## src/rtl/vect_divide_pkg.sv

```systemverilog
// Shared types and width helpers for the vector divider.
package vect_pkg;

    // Top-level sequencing states
    typedef enum logic [2:0] {
        IDLE = 3'd0,
        LOAD = 3'd1,
        ITER = 3'd2,
        FIX  = 3'd3,
        DONE = 3'd4
    } state_e;

    // Quotient returned for a zero divisor: all ones (-1), sliced to width
    localparam logic [63:0] DZ_QUOT_ALL = '1;

    // Dividend / quotient width for an element width m
    function automatic int dw(input int m);
        return 2 * m;
    endfunction

    // Partial remainder width: one guard bit above the divisor
    function automatic int rw(input int m);
        return m + 1;
    endfunction

    // Bit offset of element idx in a packed vector of width-bit elements
    function automatic int elem_off(input int idx, input int width);
        return idx * width;
    endfunction

endpackage

```

## src/rtl/vect_divide_if.sv

```systemverilog
// Request/result bundle between a vector-divide client and the divider.
interface vect_divide_if
    import vect_pkg::*;
#(
    parameter int N = 4,
    parameter int M = 4
);
    logic                  start;
    logic [N*dw(M)-1:0]    a_flat;
    logic [N*M-1:0]        b_flat;
    logic                  busy;
    logic                  done;
    logic [N*dw(M)-1:0]    q_flat;
    logic [N*M-1:0]        r_flat;
    logic [N-1:0]          dz;

    modport master (
        output start, a_flat, b_flat,
        input  busy, done, q_flat, r_flat, dz
    );

    modport slave (
        input  start, a_flat, b_flat,
        output busy, done, q_flat, r_flat, dz
    );
endinterface

```

## src/rtl/vect_divide_div_core.sv

```systemverilog
// One-element radix-2 restoring divider working on unsigned magnitudes.
// The quotient shift register starts holding the dividend; each step shifts
// one dividend bit into the partial remainder and one quotient bit in.
module div_core
    import vect_pkg::*;
#(
    parameter int M = 4
) (
    input  logic             clk,
    input  logic             rst,
    input  logic             load_i,
    input  logic             iter_i,
    input  logic [2*M-1:0]   a_mag_i,
    input  logic [M-1:0]     b_mag_i,
    output logic [2*M-1:0]   qmag_o,
    output logic [M-1:0]     rmag_o
);
    localparam int DW = dw(M);
    localparam int RW = rw(M);

    logic [RW-1:0] rem_q, rem_d;
    logic [DW-1:0] qsh_q, qsh_d;
    logic [M-1:0]  div_q;
    logic [RW:0]   shifted;
    logic [RW:0]   trial;
    logic          qbit;

    // Shift-in, trial subtract, keep the difference when it is non-negative
    always_comb begin
        shifted = {rem_q, qsh_q[DW-1]};
        trial   = shifted - {2'b00, div_q};
        qbit    = ~trial[RW];
        rem_d   = qbit ? trial[RW-1:0] : shifted[RW-1:0];
        qsh_d   = {qsh_q[DW-2:0], qbit};
    end

    // Operand load and per-cycle iteration registers
    always_ff @(posedge clk or posedge rst) begin
        if (rst) begin
            rem_q <= '0;
            qsh_q <= '0;
            div_q <= '0;
        end else if (load_i) begin
            rem_q <= '0;
            qsh_q <= a_mag_i;
            div_q <= b_mag_i;
        end else if (iter_i) begin
            rem_q <= rem_d;
            qsh_q <= qsh_d;
        end
    end

    // A restored remainder is always below the divisor, so M bits suffice
    assign qmag_o = qsh_q;
    assign rmag_o = rem_q[M-1:0];

endmodule

```

## src/rtl/vect_divide.sv

```systemverilog
// Signed element-wise vector divider: one shared restoring core walks the
// N elements in turn; quotient truncates toward zero, remainder follows
// the dividend's sign, zero divisors are flagged per element.
module vect_divide
    import vect_pkg::*;
#(
    parameter int N = 4,
    parameter int M = 4
) (
    input  logic          clk,
    input  logic          rst,
    vect_divide_if.slave  bus
);
    localparam int DW = dw(M);
    localparam int IW = (N > 1) ? $clog2(N) : 1;
    localparam int CW = $clog2(DW);

    state_e            state_q, state_d;
    logic [N*DW-1:0]   a_q;
    logic [N*M-1:0]    b_q;
    logic [IW-1:0]     idx_q;
    logic [CW-1:0]     cnt_q;
    logic              sign_q_q;
    logic              sign_r_q;
    logic              bzero_q;
    logic              busy_q;
    logic              done_q;

    logic [DW-1:0]     a_sel, a_mag, qmag, q_fix;
    logic [M-1:0]      b_sel, b_mag, rmag, r_fix;
    logic              last_elem;
    logic              iter_last;

    // Current element operands, their magnitudes and the signed fix-up
    always_comb begin
        a_sel     = a_q[elem_off(int'(idx_q), DW) +: DW];
        b_sel     = b_q[elem_off(int'(idx_q), M) +: M];
        a_mag     = a_sel[DW-1] ? (~a_sel + 1'b1) : a_sel;
        b_mag     = b_sel[M-1]  ? (~b_sel + 1'b1) : b_sel;
        q_fix     = bzero_q ? DZ_QUOT_ALL[DW-1:0]
                            : (sign_q_q ? (~qmag + 1'b1) : qmag);
        r_fix     = bzero_q ? a_sel[M-1:0]
                            : (sign_r_q ? (~rmag + 1'b1) : rmag);
        last_elem = (idx_q == IW'(N - 1));
        iter_last = (cnt_q == CW'(DW - 1));
    end

    div_core #(.M(M)) u_core (
        .clk     (clk),
        .rst     (rst),
        .load_i  (state_q == LOAD),
        .iter_i  (state_q == ITER),
        .a_mag_i (a_mag),
        .b_mag_i (b_mag),
        .qmag_o  (qmag),
        .rmag_o  (rmag)
    );

    // Sequencer state register
    always_ff @(posedge clk or posedge rst) begin
        if (rst) state_q <= IDLE;
        else     state_q <= state_d;
    end

    // Sequencer next state: one LOAD/ITER/FIX pass per element
    always_comb begin
        state_d = state_q;
        case (state_q)
            IDLE:    if (bus.start) state_d = LOAD;
            LOAD:    state_d = ITER;
            ITER:    if (iter_last) state_d = FIX;
            FIX:     state_d = last_elem ? DONE : LOAD;
            DONE:    state_d = IDLE;
            default: state_d = IDLE;
        endcase
    end

    // Operand latches, counters, sign bookkeeping and handshake flags
    always_ff @(posedge clk or posedge rst) begin
        if (rst) begin
            a_q      <= '0;
            b_q      <= '0;
            idx_q    <= '0;
            cnt_q    <= '0;
            sign_q_q <= 1'b0;
            sign_r_q <= 1'b0;
            bzero_q  <= 1'b0;
            busy_q   <= 1'b0;
            done_q   <= 1'b0;
        end else begin
            done_q <= 1'b0;
            case (state_q)
                IDLE: begin
                    if (bus.start) begin
                        a_q    <= bus.a_flat;
                        b_q    <= bus.b_flat;
                        idx_q  <= '0;
                        busy_q <= 1'b1;
                    end
                end
                LOAD: begin
                    sign_q_q <= a_sel[DW-1] ^ b_sel[M-1];
                    sign_r_q <= a_sel[DW-1];
                    bzero_q  <= (b_sel == '0);
                    cnt_q    <= '0;
                end
                ITER: cnt_q <= cnt_q + 1'b1;
                FIX: begin
                    if (last_elem) begin
                        busy_q <= 1'b0;
                        done_q <= 1'b1;
                    end else begin
                        idx_q <= idx_q + 1'b1;
                    end
                end
                default: ;
            endcase
        end
    end

    // Per-element result registers, written only in their own FIX cycle
    for (genvar gi = 0; gi < N; gi++) begin : g_elem
        logic [DW-1:0] q_elem_q;
        logic [M-1:0]  r_elem_q;
        logic          dz_elem_q;

        // Capture this element's fixed-up result
        always_ff @(posedge clk or posedge rst) begin
            if (rst) begin
                q_elem_q  <= '0;
                r_elem_q  <= '0;
                dz_elem_q <= 1'b0;
            end else if (state_q == FIX && idx_q == IW'(gi)) begin
                q_elem_q  <= q_fix;
                r_elem_q  <= r_fix;
                dz_elem_q <= bzero_q;
            end
        end

        assign bus.q_flat[elem_off(gi, DW) +: DW] = q_elem_q;
        assign bus.r_flat[elem_off(gi, M) +: M]   = r_elem_q;
        assign bus.dz[gi]                         = dz_elem_q;
    end

    assign bus.busy = busy_q;
    assign bus.done = done_q;

endmodule

```

## src/flat_wrapper.sv

```systemverilog
// flat-port wrapper written by rule: the top's interface ports become plain ports
module vect_divide_flat import vect_pkg::*;
#(
    parameter int N = 4,
    parameter int M = 4
)
  (clk, rst, bus_start, bus_a_flat, bus_b_flat, bus_busy, bus_done, bus_q_flat, bus_r_flat, bus_dz);
  vect_divide_if #(.N(N), .M(M)) bus_i ();
  input  logic clk;
  input  logic rst;
  input wire logic [$bits(bus_i.start)-1:0] bus_start;
  input wire logic [$bits(bus_i.a_flat)-1:0] bus_a_flat;
  input wire logic [$bits(bus_i.b_flat)-1:0] bus_b_flat;
  output wire logic [$bits(bus_i.busy)-1:0] bus_busy;
  output wire logic [$bits(bus_i.done)-1:0] bus_done;
  output wire logic [$bits(bus_i.q_flat)-1:0] bus_q_flat;
  output wire logic [$bits(bus_i.r_flat)-1:0] bus_r_flat;
  output wire logic [$bits(bus_i.dz)-1:0] bus_dz;
  assign bus_i.start = bus_start;
  assign bus_i.a_flat = bus_a_flat;
  assign bus_i.b_flat = bus_b_flat;
  assign bus_busy = bus_i.busy;
  assign bus_done = bus_i.done;
  assign bus_q_flat = bus_i.q_flat;
  assign bus_r_flat = bus_i.r_flat;
  assign bus_dz = bus_i.dz;
  vect_divide #(.N(N), .M(M)) u_core (.clk(clk), .rst(rst), .bus(bus_i));
endmodule
```

## config.mk

```make
export PLATFORM = asap7
export DESIGN_NAME = vect_divide_flat
export DESIGN_NICKNAME = d
export VERILOG_FILES = /design/src/rtl/vect_divide_pkg.sv /design/src/rtl/vect_divide_if.sv /design/src/rtl/vect_divide_div_core.sv /design/src/rtl/vect_divide.sv /design/src/flat_wrapper.sv
export SDC_FILE = /design/constraint.sdc
export NUM_CORES = 1
export LEC_CHECK = 0
export BUFFER_PORTS_ARGS = -buffer_cell BUFx4_ASAP7_75t_R
export CAP_MARGIN = 20
export CORE_ASPECT_RATIO = 1.25
export CORE_UTILIZATION = 35
export CORNER = BC
export CTS_CLUSTER_SIZE = 24
export DETAILED_ROUTE_END_ITERATION = 7
export MAX_ROUTING_LAYER = M5
export PLACE_DENSITY = 0.55
export SLEW_MARGIN = 10
export SYNTH_ARGS = -nofsm -noshare
export SYNTH_HDL_FRONTEND = slang
export SYNTH_SLANG_ARGS = --single-unit
```

## constraint.sdc

```tcl
# times in ps, capacitances in fF
create_clock -name clk -period 370 [get_ports clk]
set_clock_uncertainty 20 [all_clocks]
set_input_delay 37 -clock clk [delete_from_list [all_inputs] [get_ports clk]]
set_output_delay 37 -clock clk [all_outputs]
set_load 0.5 [all_outputs]
```

Word level (Yosys, flattened, before mapping)

Cells that the tools add are included.
W data, S select, Z words.

Register bits: 130
Input bits: 51
Output and inout port bits: 54
Word-level logic and storage cells: 88

$add $sub $neg: 7
Eq/ne operators: 11
Shifts and indexed selects: 2
Mux-type cells: 24
Bitwise logic cells: 6
Reductions and logical operators: 13

Operators with widths:

| cell                  | number |
|---|---|
| $mux W8               | 5 |
| $shiftx A32 B6 Y8     | 1 |
| $add A8 B1 Y8 const B | 2 |
| $not A8 Y8            | 2 |
| $shiftx A16 B5 Y4     | 1 |
| $mux W5               | 3 |
| $mux W4               | 3 |
| $pmux W3 S4           | 1 |
| $mux W3               | 3 |
| $add A4 B1 Y4 const B | 2 |
| $not A4 Y4            | 2 |
| $eq A3 B2 Y1 const B  | 2 |
| $pmux W3 S2           | 1 |
| $reduce_and A3 Y1     | 2 |
| $sub A6 B4 Y6         | 1 |
| $eq A2 B2 Y1 const B  | 2 |
| $logic_and A1 B1 Y1   | 4 |
| $logic_not A4 Y1      | 1 |
| $mux W1               | 4 |
| $mux W2               | 2 |
| $ne A2 B1 Y1 const B  | 2 |
| $ne A2 B2 Y1 const B  | 2 |
| $pmux W2 S2           | 1 |
| $reduce_and A2 Y1     | 2 |
| 11 further kinds      | 12 |

Depth between registers and ports, before layout

Gate-level depths: netlist of the first run.

Word-level depth: 5
Gate-level depth with buffers: 9
Mapped depth without buffers: 9

Hierarchy

Synthesis of the first run repeated with hierarchy kept, for this count alone.

Cells, all modules: 734
Area, all modules: 102.585 µm²

By module, submodules not included:

| module      | instances | cells an instance | area an instance (µm²) | sequential area each (µm²) |
|---|---|---|---|---|
| vect_divide | 1         | 609               | 86.591                 | 42.836 |
| div_core    | 1         | 125               | 15.994                 | 6.444 |

Least setup slack after synthesis of the first run

Ideal clock, no wire load.

Kind: reg2reg
From: reg u_core.u_core.div_q[0]
To: reg u_core.u_core.rem_q[2]
Library setup time: 15.0 ps
Arrival time: 209.1 ps
Required time: 335.0 ps
Setup slack: 125.9 ps
Cell stages (with the launch flop): 10
Buffers on the path: 0
Period minus slack after synthesis: 244.1 ps
Cells stage by stage: DFFASRHQNx1 -> INVx1 -> AND2x2 -> FAx1 -> XNOR2x2 -> OR3x1 -> OR3x1 -> AO21x1 -> AND4x1 -> NAND2x1

Longest elaborated chain between the ends: 4

RTL lines:

| element                | RTL line                   | text |
|---|---|---|
| from (decl)            | vect_divide_div_core.sv:23 | `logic [M-1:0] div_q;` |
| from (signal assigned) | vect_divide_div_core.sv:46 | `div_q <= b_mag_i;` |
| $sub A6 B4 Y6          | vect_divide_div_core.sv:31 | `trial = shifted - {2'b00, div_q};` |
| $mux W5                | vect_divide_div_core.sv:33 | `rem_d = qbit ? trial[RW-1:0] : shifted[RW-1:0];` |
| $mux W5                | vect_divide_div_core.sv:47 | `end else if (iter_i) begin` |
| $mux W5                | vect_divide_div_core.sv:43 | `end else if (load_i) begin` |
| to (signal assigned)   | vect_divide_div_core.sv:48 | `rem_q <= rem_d;` |
| to (decl)              | vect_divide_div_core.sv:21 | `logic [RW-1:0] rem_q, rem_d;` |

Every way passes these cells. The select of a mux whose other input is x is not followed.
A chain may end at the register's enable or synchronous reset.

Worst setup path after layout of the first run

From: reg u_core.idx_q[0]
To: reg u_core.u_core.qsh_q[7], in the netlist u_core.u_core.qmag_o[7]

Longest elaborated chain between the ends: 5

RTL lines:

| element                | RTL line                   | text |
|---|---|---|
| from (decl)            | vect_divide.sv:21          | `logic [IW-1:0] idx_q;` |
| from (signal assigned) | vect_divide.sv:113         | `idx_q <= idx_q + 1'b1;` |
| $shiftx A32 B6 Y8 (*)  | vect_divide.sv:36          | `a_sel = a_q[elem_off(int'(idx_q), DW) +: DW];` |
| $not A8 Y8             | vect_divide.sv:38          | `a_mag = a_sel[DW-1] ? (~a_sel + 1'b1) : a_sel;` |
| $add A8 B1 Y8          | vect_divide.sv:38          |  |
| $mux W8 (*)            | vect_divide.sv:38          |  |
| $mux W8 (*)            | vect_divide_div_core.sv:43 |  |
| to (signal assigned)   | vect_divide_div_core.sv:45 | `qsh_q <= a_mag_i;` |
| to (signal assigned)   | vect_divide_div_core.sv:49 | `qsh_q <= qsh_d;` |
| to (decl)              | vect_divide_div_core.sv:22 | `logic [DW-1:0] qsh_q, qsh_d;` |

Every way passes the cells marked *; elsewhere a longest branch is shown, timed or not.

==> impl_metrics.json, run 1 <==
{
  "seq_area_frac_synth_pct": 47.6,
  "area_growth_pct": 30.2,
  "cts_resized": 0,
  "fmax_mhz": 3560,
  "io_buffers": 104,
  "ant_nets": 0,
  "vias": 7347,
  "r2r_start": "u_core.idx_q[0]",
  "hold_buffers": 122,
  "die_h_um": 21.2,
  "core_area_um2": 290,
  "drive_gt1_share_pct": 43.6,
  "outcome": "finished, final reports clean",
  "die_area_um2": 369,
  "overflow": 0,
  "netlist_area_um2": 104,
  "cp.required_ps": 397,
  "setup.worst_path.end_class": "flop",
  "drc_errors": 0,
  "cts_buffer_depth": 2,
  "drtPass1Iterations": 3,
  "reg2reg_depth": 7,
  "startpoint_type": "flop",
  "first_iter_violations": 138,
  "drv_cap": 0,
  "diodes": 0,
  "finalCriticalPeriod_ps": 281,
  "nFillCells": 1579,
  "cts-root-buf": "BUFx4",
  "max_stage_delay_ps": 43,
  "die_x_um": 17.4,
  "clkTransAtPathRegs_ps": 11,
  "ir_drop_mv": 6.19,
  "grt_first_pass_wirelength_um": 3460,
  "cts_setup_buffers": 0,
  "critical_path.slowest_cell": "OA211x2",
  "drt-total-wl_um": 2120,
  "crit_top_cell": "OR4x1",
  "dp_hpwl_um": 1510,
  "finalHoldViolCount": 0,
  "setup_viol": 0,
  "cts_tree": "built",
  "io_pins": 105,
  "start_util_pct": 35.8,
  "grt_pass1_vias": 6952,
  "grt.total_usage_pct": 9.31,
  "gp_congestion": 0.569,
  "crit_buf_inv": 2,
  "vias_per_cell": 6.01,
  "fin_tns_setup_ps": 0,
  "cp_max_fo": 18,
  "critPathTopFamily": "simple AND/OR/NAND/NOR gates",
  "path_class": "reg -> reg",
  "final_area_um2": 135,
  "cts_buffers": 17,
  "synth.distinct_cells": 38,
  "fin_crit_sh_pct": 76.0,
  "r2r_slack_ps": 89,
  "layout.nets": 1123,
  "h-tree-depth": 4,
  "rsz0062_at_grt": "false",
  "hp-class": "in -> async",
  "clock_latency_ps": 63,
  "synth_top_flop_cell": "DFFASRHQNx1",
  "r2r-end": "u_core.u_core.qmag_o[7]",
  "drv_slew": 0,
  "whs_ps": 0.271,
  "slew_headroom_pct": 44.7,
  "placed_area_um2": 121,
  "routedWlPerCell_um": 1.73,
  "power_density_mw_per_mm2": 27200,
  "power_leakage_nw": 70.9,
  "grt_max_degree": 64,
  "async_flop_share_pct": 100,
  "crit_chain": "BUFx3 -> INVx1 -> OA211x2 -> OR4x1 -> OR4x1 -> OA21x2 -> AOI221x1",
  "rows": 70,
  "syn_inst": 742,
  "crit_arrival_ps": 308,
  "tightest_slew_ps": 177,
  "clock-sinks": 130,
  "dp_cells": 1070,
  "instances_no_fill": 1223,
  "yosysWarnings": 1,
  "synth_seq_cells": 130,
  "synth_area_per_cell_um2": 0.140,
  "crit_cells": 7
}
## worst register-to-register path: stages, from the launching register on
cell and delay (ps):
DFFASRHQNx1 39, BUFx3 24, INVx1 33, OA211x2 44
OR4x1 39, OR4x1 38, OA21x2 21, AOI221x1 10
## sequential cells by signal, summed over array words and instances (netlist names), 4 cells and up
signal	count
u_core.g_elem.r_elem_q	16
u_core.b_q	16
u_core.u_core.div_q	4
u_core.u_core.rem_q	5
u_core.g_elem.dz_elem_q	4
u_core.u_core.qmag_o	8
u_core.a_q	32
u_core.g_elem.q_elem_q	32
## per-layer routing
layer | GRT usage, % | vias to the layer above | wire length, um
M1 | - | 2936 | -
M2 | 16.1 | 4113 | 868
M3 | 14.9 | 244 | 1110
M4 | 1.96 | 54 | 97
M5 | 1.84 | 0 | 49
M6 | - | 0 | 0
M7 | - | - | 0
## worst max path at each step
| stage | start | end |
|---|---|---|
| finish | u_core.idx_q[0] | u_core.u_core.qmag_o[7] |
| floorplan | rst | u_core.a_q[0] |
| detailed placement | u_core.idx_q[0] | u_core.u_core.qmag_o[7] |
| global route | u_core.idx_q[0] | u_core.u_core.qmag_o[7] |
| global placement | u_core.idx_q[0] | u_core.u_core.qmag_o[7] |
| CTS | u_core.idx_q[0] | u_core.u_core.qmag_o[5] |
## final cells by class
type / count / area [um^2] / area share, %
clock buffers: 25 / 4.74 / 3.51
clock inverters: 6 / 0.496 / 0.367
inverters: 101 / 4.45 / 3.30
multi-input cells: 456 / 45.7 / 33.8
flip-flops and latches: 130 / 49.3 / 36.5
well taps: 140 / 4.08 / 3.03
tie cells: 130 / 5.69 / 4.21
repair buffers: 235 / 20.5 / 15.2
## logic make-up after synthesis
| group | Yosys count | share of synthesized area, % |
|---|---|---|
| AND/OR/NAND/NOR | 237 | 20.6 |
| XOR/XNOR | 13 | 2.01 |
| buffers and inverters | 155 | 8.40 |
| AO/OA/AOI/OAI | 203 | 21.0 |
| adder cells (fa/ha/maj) | 3 | 0.450 |
| flip-flops | 130 | 47.6 |
| other | 1 | 0.0422 |
## layout by cell type, fill, tap and decap left out, types with 2 or more instances in the layout
cell and n:
BUFx2 124, XOR2x2 3, BUFx8 3, AND3x1 14
INVx3 4, OA31x2 2, AO21x1 39, OA211x2 27
DFFASRHQNx1 130, NOR2x1 14, AND2x2 15, OR4x1 7
OR3x1 27, AND4x1 8, INVx1 100, BUFx6f 4
NAND2x1 111, XNOR2x2 10, AOI221x1 2, AO22x1 2
BUFx12 3, MAJx2 2, OR2x2 34, BUFx3 5
OA21x2 107, BUFx10 16, NOR3x1 3, OR5x1 2
BUFx4 105, INVx4 2, TIEHIx1 130, OAI21x1 11
AOI21x1 5
## report_power, final
group	internal (mW)	leakage (nW)	switching (mW)
Sequential	0.924	15.6	0.230
Combinational	1.09	50.5	0.839
Clock	0.361	4.79	0.221
Total	2.38	70.9	1.29
## synthesized netlist by cell type (all sizes together) (3+ instances only)
cell,number,share of area (%)
OR3,27,2.3
OAI21,11,1.2
AND2,15,1.3
NOR2,14,1.2
OR4,7,0.69
OA21,107,11
INV,101,4.3
AO21,40,3.4
XOR2,3,0.46
NAND2,112,9.5
AND3,14,1.2
XNOR2,10,1.5
BUF,54,4.1
AOI21,5,0.56
OR2,34,2.9
OA211,27,3.0
DFFASRHQN,130,48
AND4,8,0.79
NOR3,3,0.46
## through the flow
stage | setup slack [ps] | util [%] | power [mW]
after floorplan | 71.0 | - | 2.71
after global placement | 93.7 | 41.7 | 3.02
after detailed placement | 90.0 | 41.7 | 3.03
after CTS | 89.2 | 46.5 | 3.69
after global routing | 80.5 | 46.5 | 3.81
final | 89.0 | 46.5 | 3.67
Power figures use the tool's default switching activity.
==> inputs of run 2 (changes only) <==
- clock period: 370 -> 270 ps (I/O delays scaled with it)
==> run 2 against run 1 <==
Effect of this change: final area is 4.7% higher; routed wire length is 3.3% higher; clock power is 40% higher; first-iteration DRC count is 38% lower; critical path type unchanged; critical endpoint is now u_core.u_core.div_q[2].
==> impl_metrics.json, run 2 (synthesis gave the netlist of run 1 again) <==
{
  "final_area_um2": 141,
  "startpoint_type": "flop",
  "cts_setup_buffers": 0,
  "ant_nets": 0,
  "cts_buffers": 17,
  "fmax_mhz": 3870,
  "fin_tns_setup_ps": 0,
  "wl_m4_um": 123,
  "layout_commonest_cell": "BUFx2",
  "grt_pass1_vias": 7203,
  "placed_area_um2": 123,
  "setup_slack_ps": 11.3,
  "die_h_um": 21.2,
  "instances_no_fill": 1298,
  "grt.total_usage_pct": 9.66,
  "die_x_um": 17.4,
  "whs_ps": 6.07,
  "diodes": 0,
  "finalCriticalPeriod_ps": 259,
  "power_density_mw_per_mm2": 36500,
  "clock_latency_ps": 64,
  "setup_viol": 0,
  "grt_first_pass_wirelength_um": 3550,
  "layout.nets": 1197,
  "power_leakage_nw": 77.0,
  "clock-sinks": 130,
  "cp.required_ps": 297,
  "finalPower_mw": 5.16,
  "top_regs": "u_core.a_q: 32 flops, u_core.g_elem.q_elem_q: 32 flops",
  "cts-root-buf": "BUFx4",
  "dp_cells": 1091,
  "slew_headroom_pct": 57.9,
  "vias_per_cell": 5.89,
  "cts_tree": "built",
  "outcome": "finished, final reports clean",
  "drive_gt1_share_pct": 47.2,
  "vias": 7639,
  "grt_max_degree": 85,
  "path_class": "reg -> reg",
  "rsz0062_at_grt": "false",
  "clkTransAtPathRegs_ps": 12,
  "dp_hpwl_um": 1550,
  "fin_crit_sh_pct": 95.8,
  "gp_congestion": 0.559,
  "final_cell_mix": "BUFx2 (175), DFFASRHQNx1 (130), TIEHIx1 (130)",
  "drc_errors": 0,
  "first_iter_violations": 86,
  "area_growth_pct": 36.3,
  "crit_arrival_ps": 286,
  "core_area_um2": 290,
  "tightest_slew_ps": 135,
  "hp-class": "in -> reg",
  "routedWlPerCell_um": 1.69,
  "h-tree-depth": 4,
  "dp_slack_ps": 15.0,
  "ir_drop_mv": 8.12,
  "drv_cap": 0,
  "setup.worst_path.end_class": "flop",
  "io_pins": 105,
  "fin_util_pct": 48.7,
  "die_area_um2": 369,
  "drt-total-wl_um": 2190,
  "overflow": 0,
  "drtPass1Iterations": 4,
  "wl_m3_um": 1130,
  "cp_max_fo": 23,
  "cts_buffer_depth": 2,
  "rows": 70,
  "drv_slew": 0,
  "drt-m2-wl_um": 882,
  "io_buffers": 104,
  "start_util_pct": 35.8,
  "finalHoldViolCount": 0
}
run 2: cell type report:
class / instances / area, um^2
multi-input combinational: 456 / 45.7
timing repair buffer: 309 / 26.5
tap: 140 / 4.08
sequential: 130 / 49.3
clock inverter: 9 / 0.991
fill: 1531 / 149
tie: 130 / 5.69
inverter: 101 / 4.45
clock buffer: 23 / 4.59
run 2: power by group:
group	total (mW)	internal, mW	switching, mW
clock network	0.817	0.494	0.323
registers	1.55	1.27	0.287
logic	2.79	1.59	1.20
total	5.16	3.35	1.81
run 2: path summary, 6_finish.rpt:
kind / slack [ps] / to / start / cells after the start
min in group asynchronous: 8 / u_core.g_elem[1].r_elem_q[2] / rst / 7
min: 6 / u_core.cnt_q[2] / bus_start / 6
max reg2reg: 11 / u_core.u_core.div_q[2] / u_core.idx_q[1] / 8
max in group asynchronous: 160 / u_core.b_q[10] / rst / 7
min reg2reg: 24 / u_core.cnt_q[2] / u_core.cnt_q[2] / 1
max: 11 / u_core.u_core.div_q[2] / u_core.idx_q[1] / 8
run 2: repair_timing:
action	CTS	global route
hold buffers	175	0
endpoints found under the setup margin	0	0
endpoints found under the hold margin	179	0
gates resized for setup	0	0
run 2: worst max-delay path: stages (launching register included):
cell	delay, ps
DFFASRHQNx1	45
BUFx6f	22
BUFx3	32
NAND2x1	8
OA211x2	28
OR4x1	33
AND3x1	16
OR3x1	23
OAI21x1	6
run 2: per-layer routing:
metal	part of all wire (%)	vias up	global-route usage [%]
M7	0	-	-
M6	0	0	-
M5	2.6	0	2.09
M4	5.6	63	2.03
M3	51	273	15.3
M2	40	4218	16.8
M1	-	3085	-
==> inputs of run 3 (changes only) <==
- CORE_MARGIN: default -> 3
==> run 3 against run 2 <==
Effect of this change: routed wire length increased by 12%; largest cell class unchanged; first-iteration DRC count is 44% higher; flip-flop and latch count did not move; register-to-register slack about the same; total power shrank 0.91%; clock power fell by 7.2%; core utilization decreased by 0.070 points; largest power group unchanged; worst hold slack hardly changed; non-clock buffer count is 2 higher; combinational power about the same.
==> impl_metrics.json, run 3 (synthesis gave the netlist of run 1 again) <==
{
  "area_growth_pct": 36.1,
  "routedWlPerCell_um": 1.88,
  "drv_slew": 0,
  "h-tree-depth": 4,
  "cts_resized": 0,
  "final_cell_mix": "BUFx2 (175), DFFASRHQNx1 (130), TIEHIx1 (130)",
  "wl_m4_um": 232,
  "power_leakage_nw": 76.8,
  "drc_errors": 0,
  "fin_util_pct": 48.6,
  "cts_buffer_depth": 2,
  "startpoint_type": "flop",
  "top_regs": "u_core.a_q: 32 flops, u_core.g_elem.q_elem_q: 32 flops",
  "crit_chain": "INVx1 -> AND2x2 -> FAx1 -> XNOR2x2 -> OR3x1 -> OR3x1 -> AO21x1 -> AND4x1 -> NAND2x1",
  "start_util_pct": 35.8,
  "first_iter_violations": 124,
  "grt.total_usage_pct": 7.18,
  "ant_nets": 0,
  "clock_latency_ps": 63,
  "critical_path.slowest_cell": "DFFASRHQNx1",
  "max_stage_delay_ps": 50,
  "diodes": 0,
  "io_pins": 105,
  "tightest_slew_ps": 99.2,
  "layout_commonest_cell": "BUFx2",
  "grt_pass1_vias": 7043,
  "cts_buffers": 17,
  "fin_crit_sh_pct": 95.7,
  "placed_area_um2": 123,
  "finalCriticalPeriod_ps": 258,
  "core_area_um2": 290,
  "cp_max_fo": 4,
  "ir_drop_mv": 8.48,
  "grt_max_degree": 36,
  "die_area_um2": 540,
  "drt-total-wl_um": 2450,
  "switchingPower_mw": 1.85,
  "final-seq-area_um2": 49.3,
  "crit_arrival_ps": 285,
  "vias_per_cell": 5.90,
  "hold_start": "bus_start",
  "fmax_mhz": 3870,
  "die_x_um": 21.4,
  "slew_headroom_pct": 69.0,
  "clockPowerShare_pct": 14.8,
  "holdPathEnd": "u_core.cnt_q[2]",
  "layout.nets": 1199,
  "multiInputGateArea_um2": 45.7,
  "grt_first_pass_wirelength_um": 3830,
  "overflow": 0,
  "cts_tree": "built",
  "power_frac_seq_pct": 30.4,
  "dp_cells": 1093,
  "wl_m3_um": 1210,
  "reg2reg_depth": 9,
  "drive_gt1_share_pct": 47.3,
  "gp_congestion": 0.545,
  "dp_hpwl_um": 1800,
  "r2r_slack_ps": 12,
  "crit_top_cell": "OR3x1",
  "cts-root-buf": "BUFx4",
  "switching_share_pct": 36.2,
  "setup.worst_path.end_class": "flop",
  "power_density_mw_per_mm2": 36200,
  "intPower_mw": 3.26,
  "clock-sinks": 130,
  "p_comb_share_pct": 54.8,
  "instances_no_fill": 1300,
  "vias": 7674,
  "r2r_start": "u_core.u_core.div_q[0]",
  "fin_tns_setup_ps": 0,
  "rows": 70,
  "finalPower_mw": 5.11,
  "hold_path_depth": 6,
  "drtPass1Iterations": 4,
  "io_buffers": 104,
  "hp-class": "in -> reg",
  "finalHoldViolCount": 0,
  "path_class": "reg -> reg",
  "nFillCells": 1545,
  "outcome": "finished, final reports clean",
  "die_h_um": 25.2,
  "drt-m2-wl_um": 944,
  "cp.required_ps": 297,
  "drv_cap": 0,
  "rsz0062_at_grt": "false",
  "final_area_um2": 141,
  "setup_viol": 0,
  "r2r-end": "u_core.u_core.rem_q[2]",
  "clkTransAtPathRegs_ps": 12
}
-- run 3: cell count changes in the layout (fill, tap and decap cells not counted) --
| cell | change |
|---|---|
| INVx5 | +5 |
| BUFx12 | -3 |
| BUFx3 | +1 |
| BUFx6f | +1 |
| BUFx8 | -1 |
| INVx3 | -1 |
-- run 3: routing by layer --
layer | vias up | global-route usage [%] | part of all wire (%)
M4 | 58 | 2.64 | 9.5
M7 | - | - | 0
M6 | 0 | - | 0
M2 | 4249 | 11.5 | 39
M5 | 0 | 1.50 | 2.6
M3 | 278 | 11.2 | 49
M1 | 3089 | - | -
-- run 3: through the flow --
stage	setup WS [ps]	hold WS, ps
2_1_floorplan	25.9	8.49
3_3_place_gp	20.9	20.6
3_5_place_dp	17.6	20.5
4_1_cts	14.1	3.02
5_1_grt	6.63	4.46
6_report	11.5	6.04
-- run 3: repair_timing --
item,CTS,global route
setup buffers,0,0
endpoints found under the setup margin,0,0
hold buffers,175,0
hold endpoints to repair,86,0
-- run 3: worst max-delay path by stage --
stage	start	endpoint	slack, ps
global route	u_core.u_core.div_q[0]	u_core.u_core.rem_q[2]	7
floorplan	u_core.u_core.div_q[0]	u_core.u_core.rem_q[2]	26
finish	u_core.u_core.div_q[0]	u_core.u_core.rem_q[2]	12
detailed placement	u_core.u_core.div_q[0]	u_core.u_core.rem_q[2]	18
CTS	u_core.u_core.div_q[0]	u_core.u_core.rem_q[2]	14
global placement	u_core.u_core.div_q[0]	u_core.u_core.rem_q[2]	21
-- run 3: power by group through the flow --
stage	logic, mW	clock network [mW]	registers (mW)
after floorplan	2.21	0	1.50
after global placement	2.66	0	1.57
after detailed placement	2.68	0	1.57
after CTS	2.83	0.766	1.55
after global routing	2.95	0.791	1.58
final	2.80	0.758	1.55
-- run 3: final cells by class --
type                    instances  area share, %
well taps                     140           2.90
flip-flops and latches        130           34.9
clock buffers                  19           2.64
repair buffers                311           18.9
multi-input cells             456           32.4
clock inverters                13           1.01
inverters                     101           3.15
tie cells                     130           4.03
-- run 3: critical path, delay by kind of cell (launching register included) --
family,cells,cell delay [ps]
AOI/OAI and AO/OA,1,16
adders and majority gates,1,23
and+or+nand+nor,5,86
xor gates and xnor gates,1,31
DFF,1,50
buffers and inverters,1,17
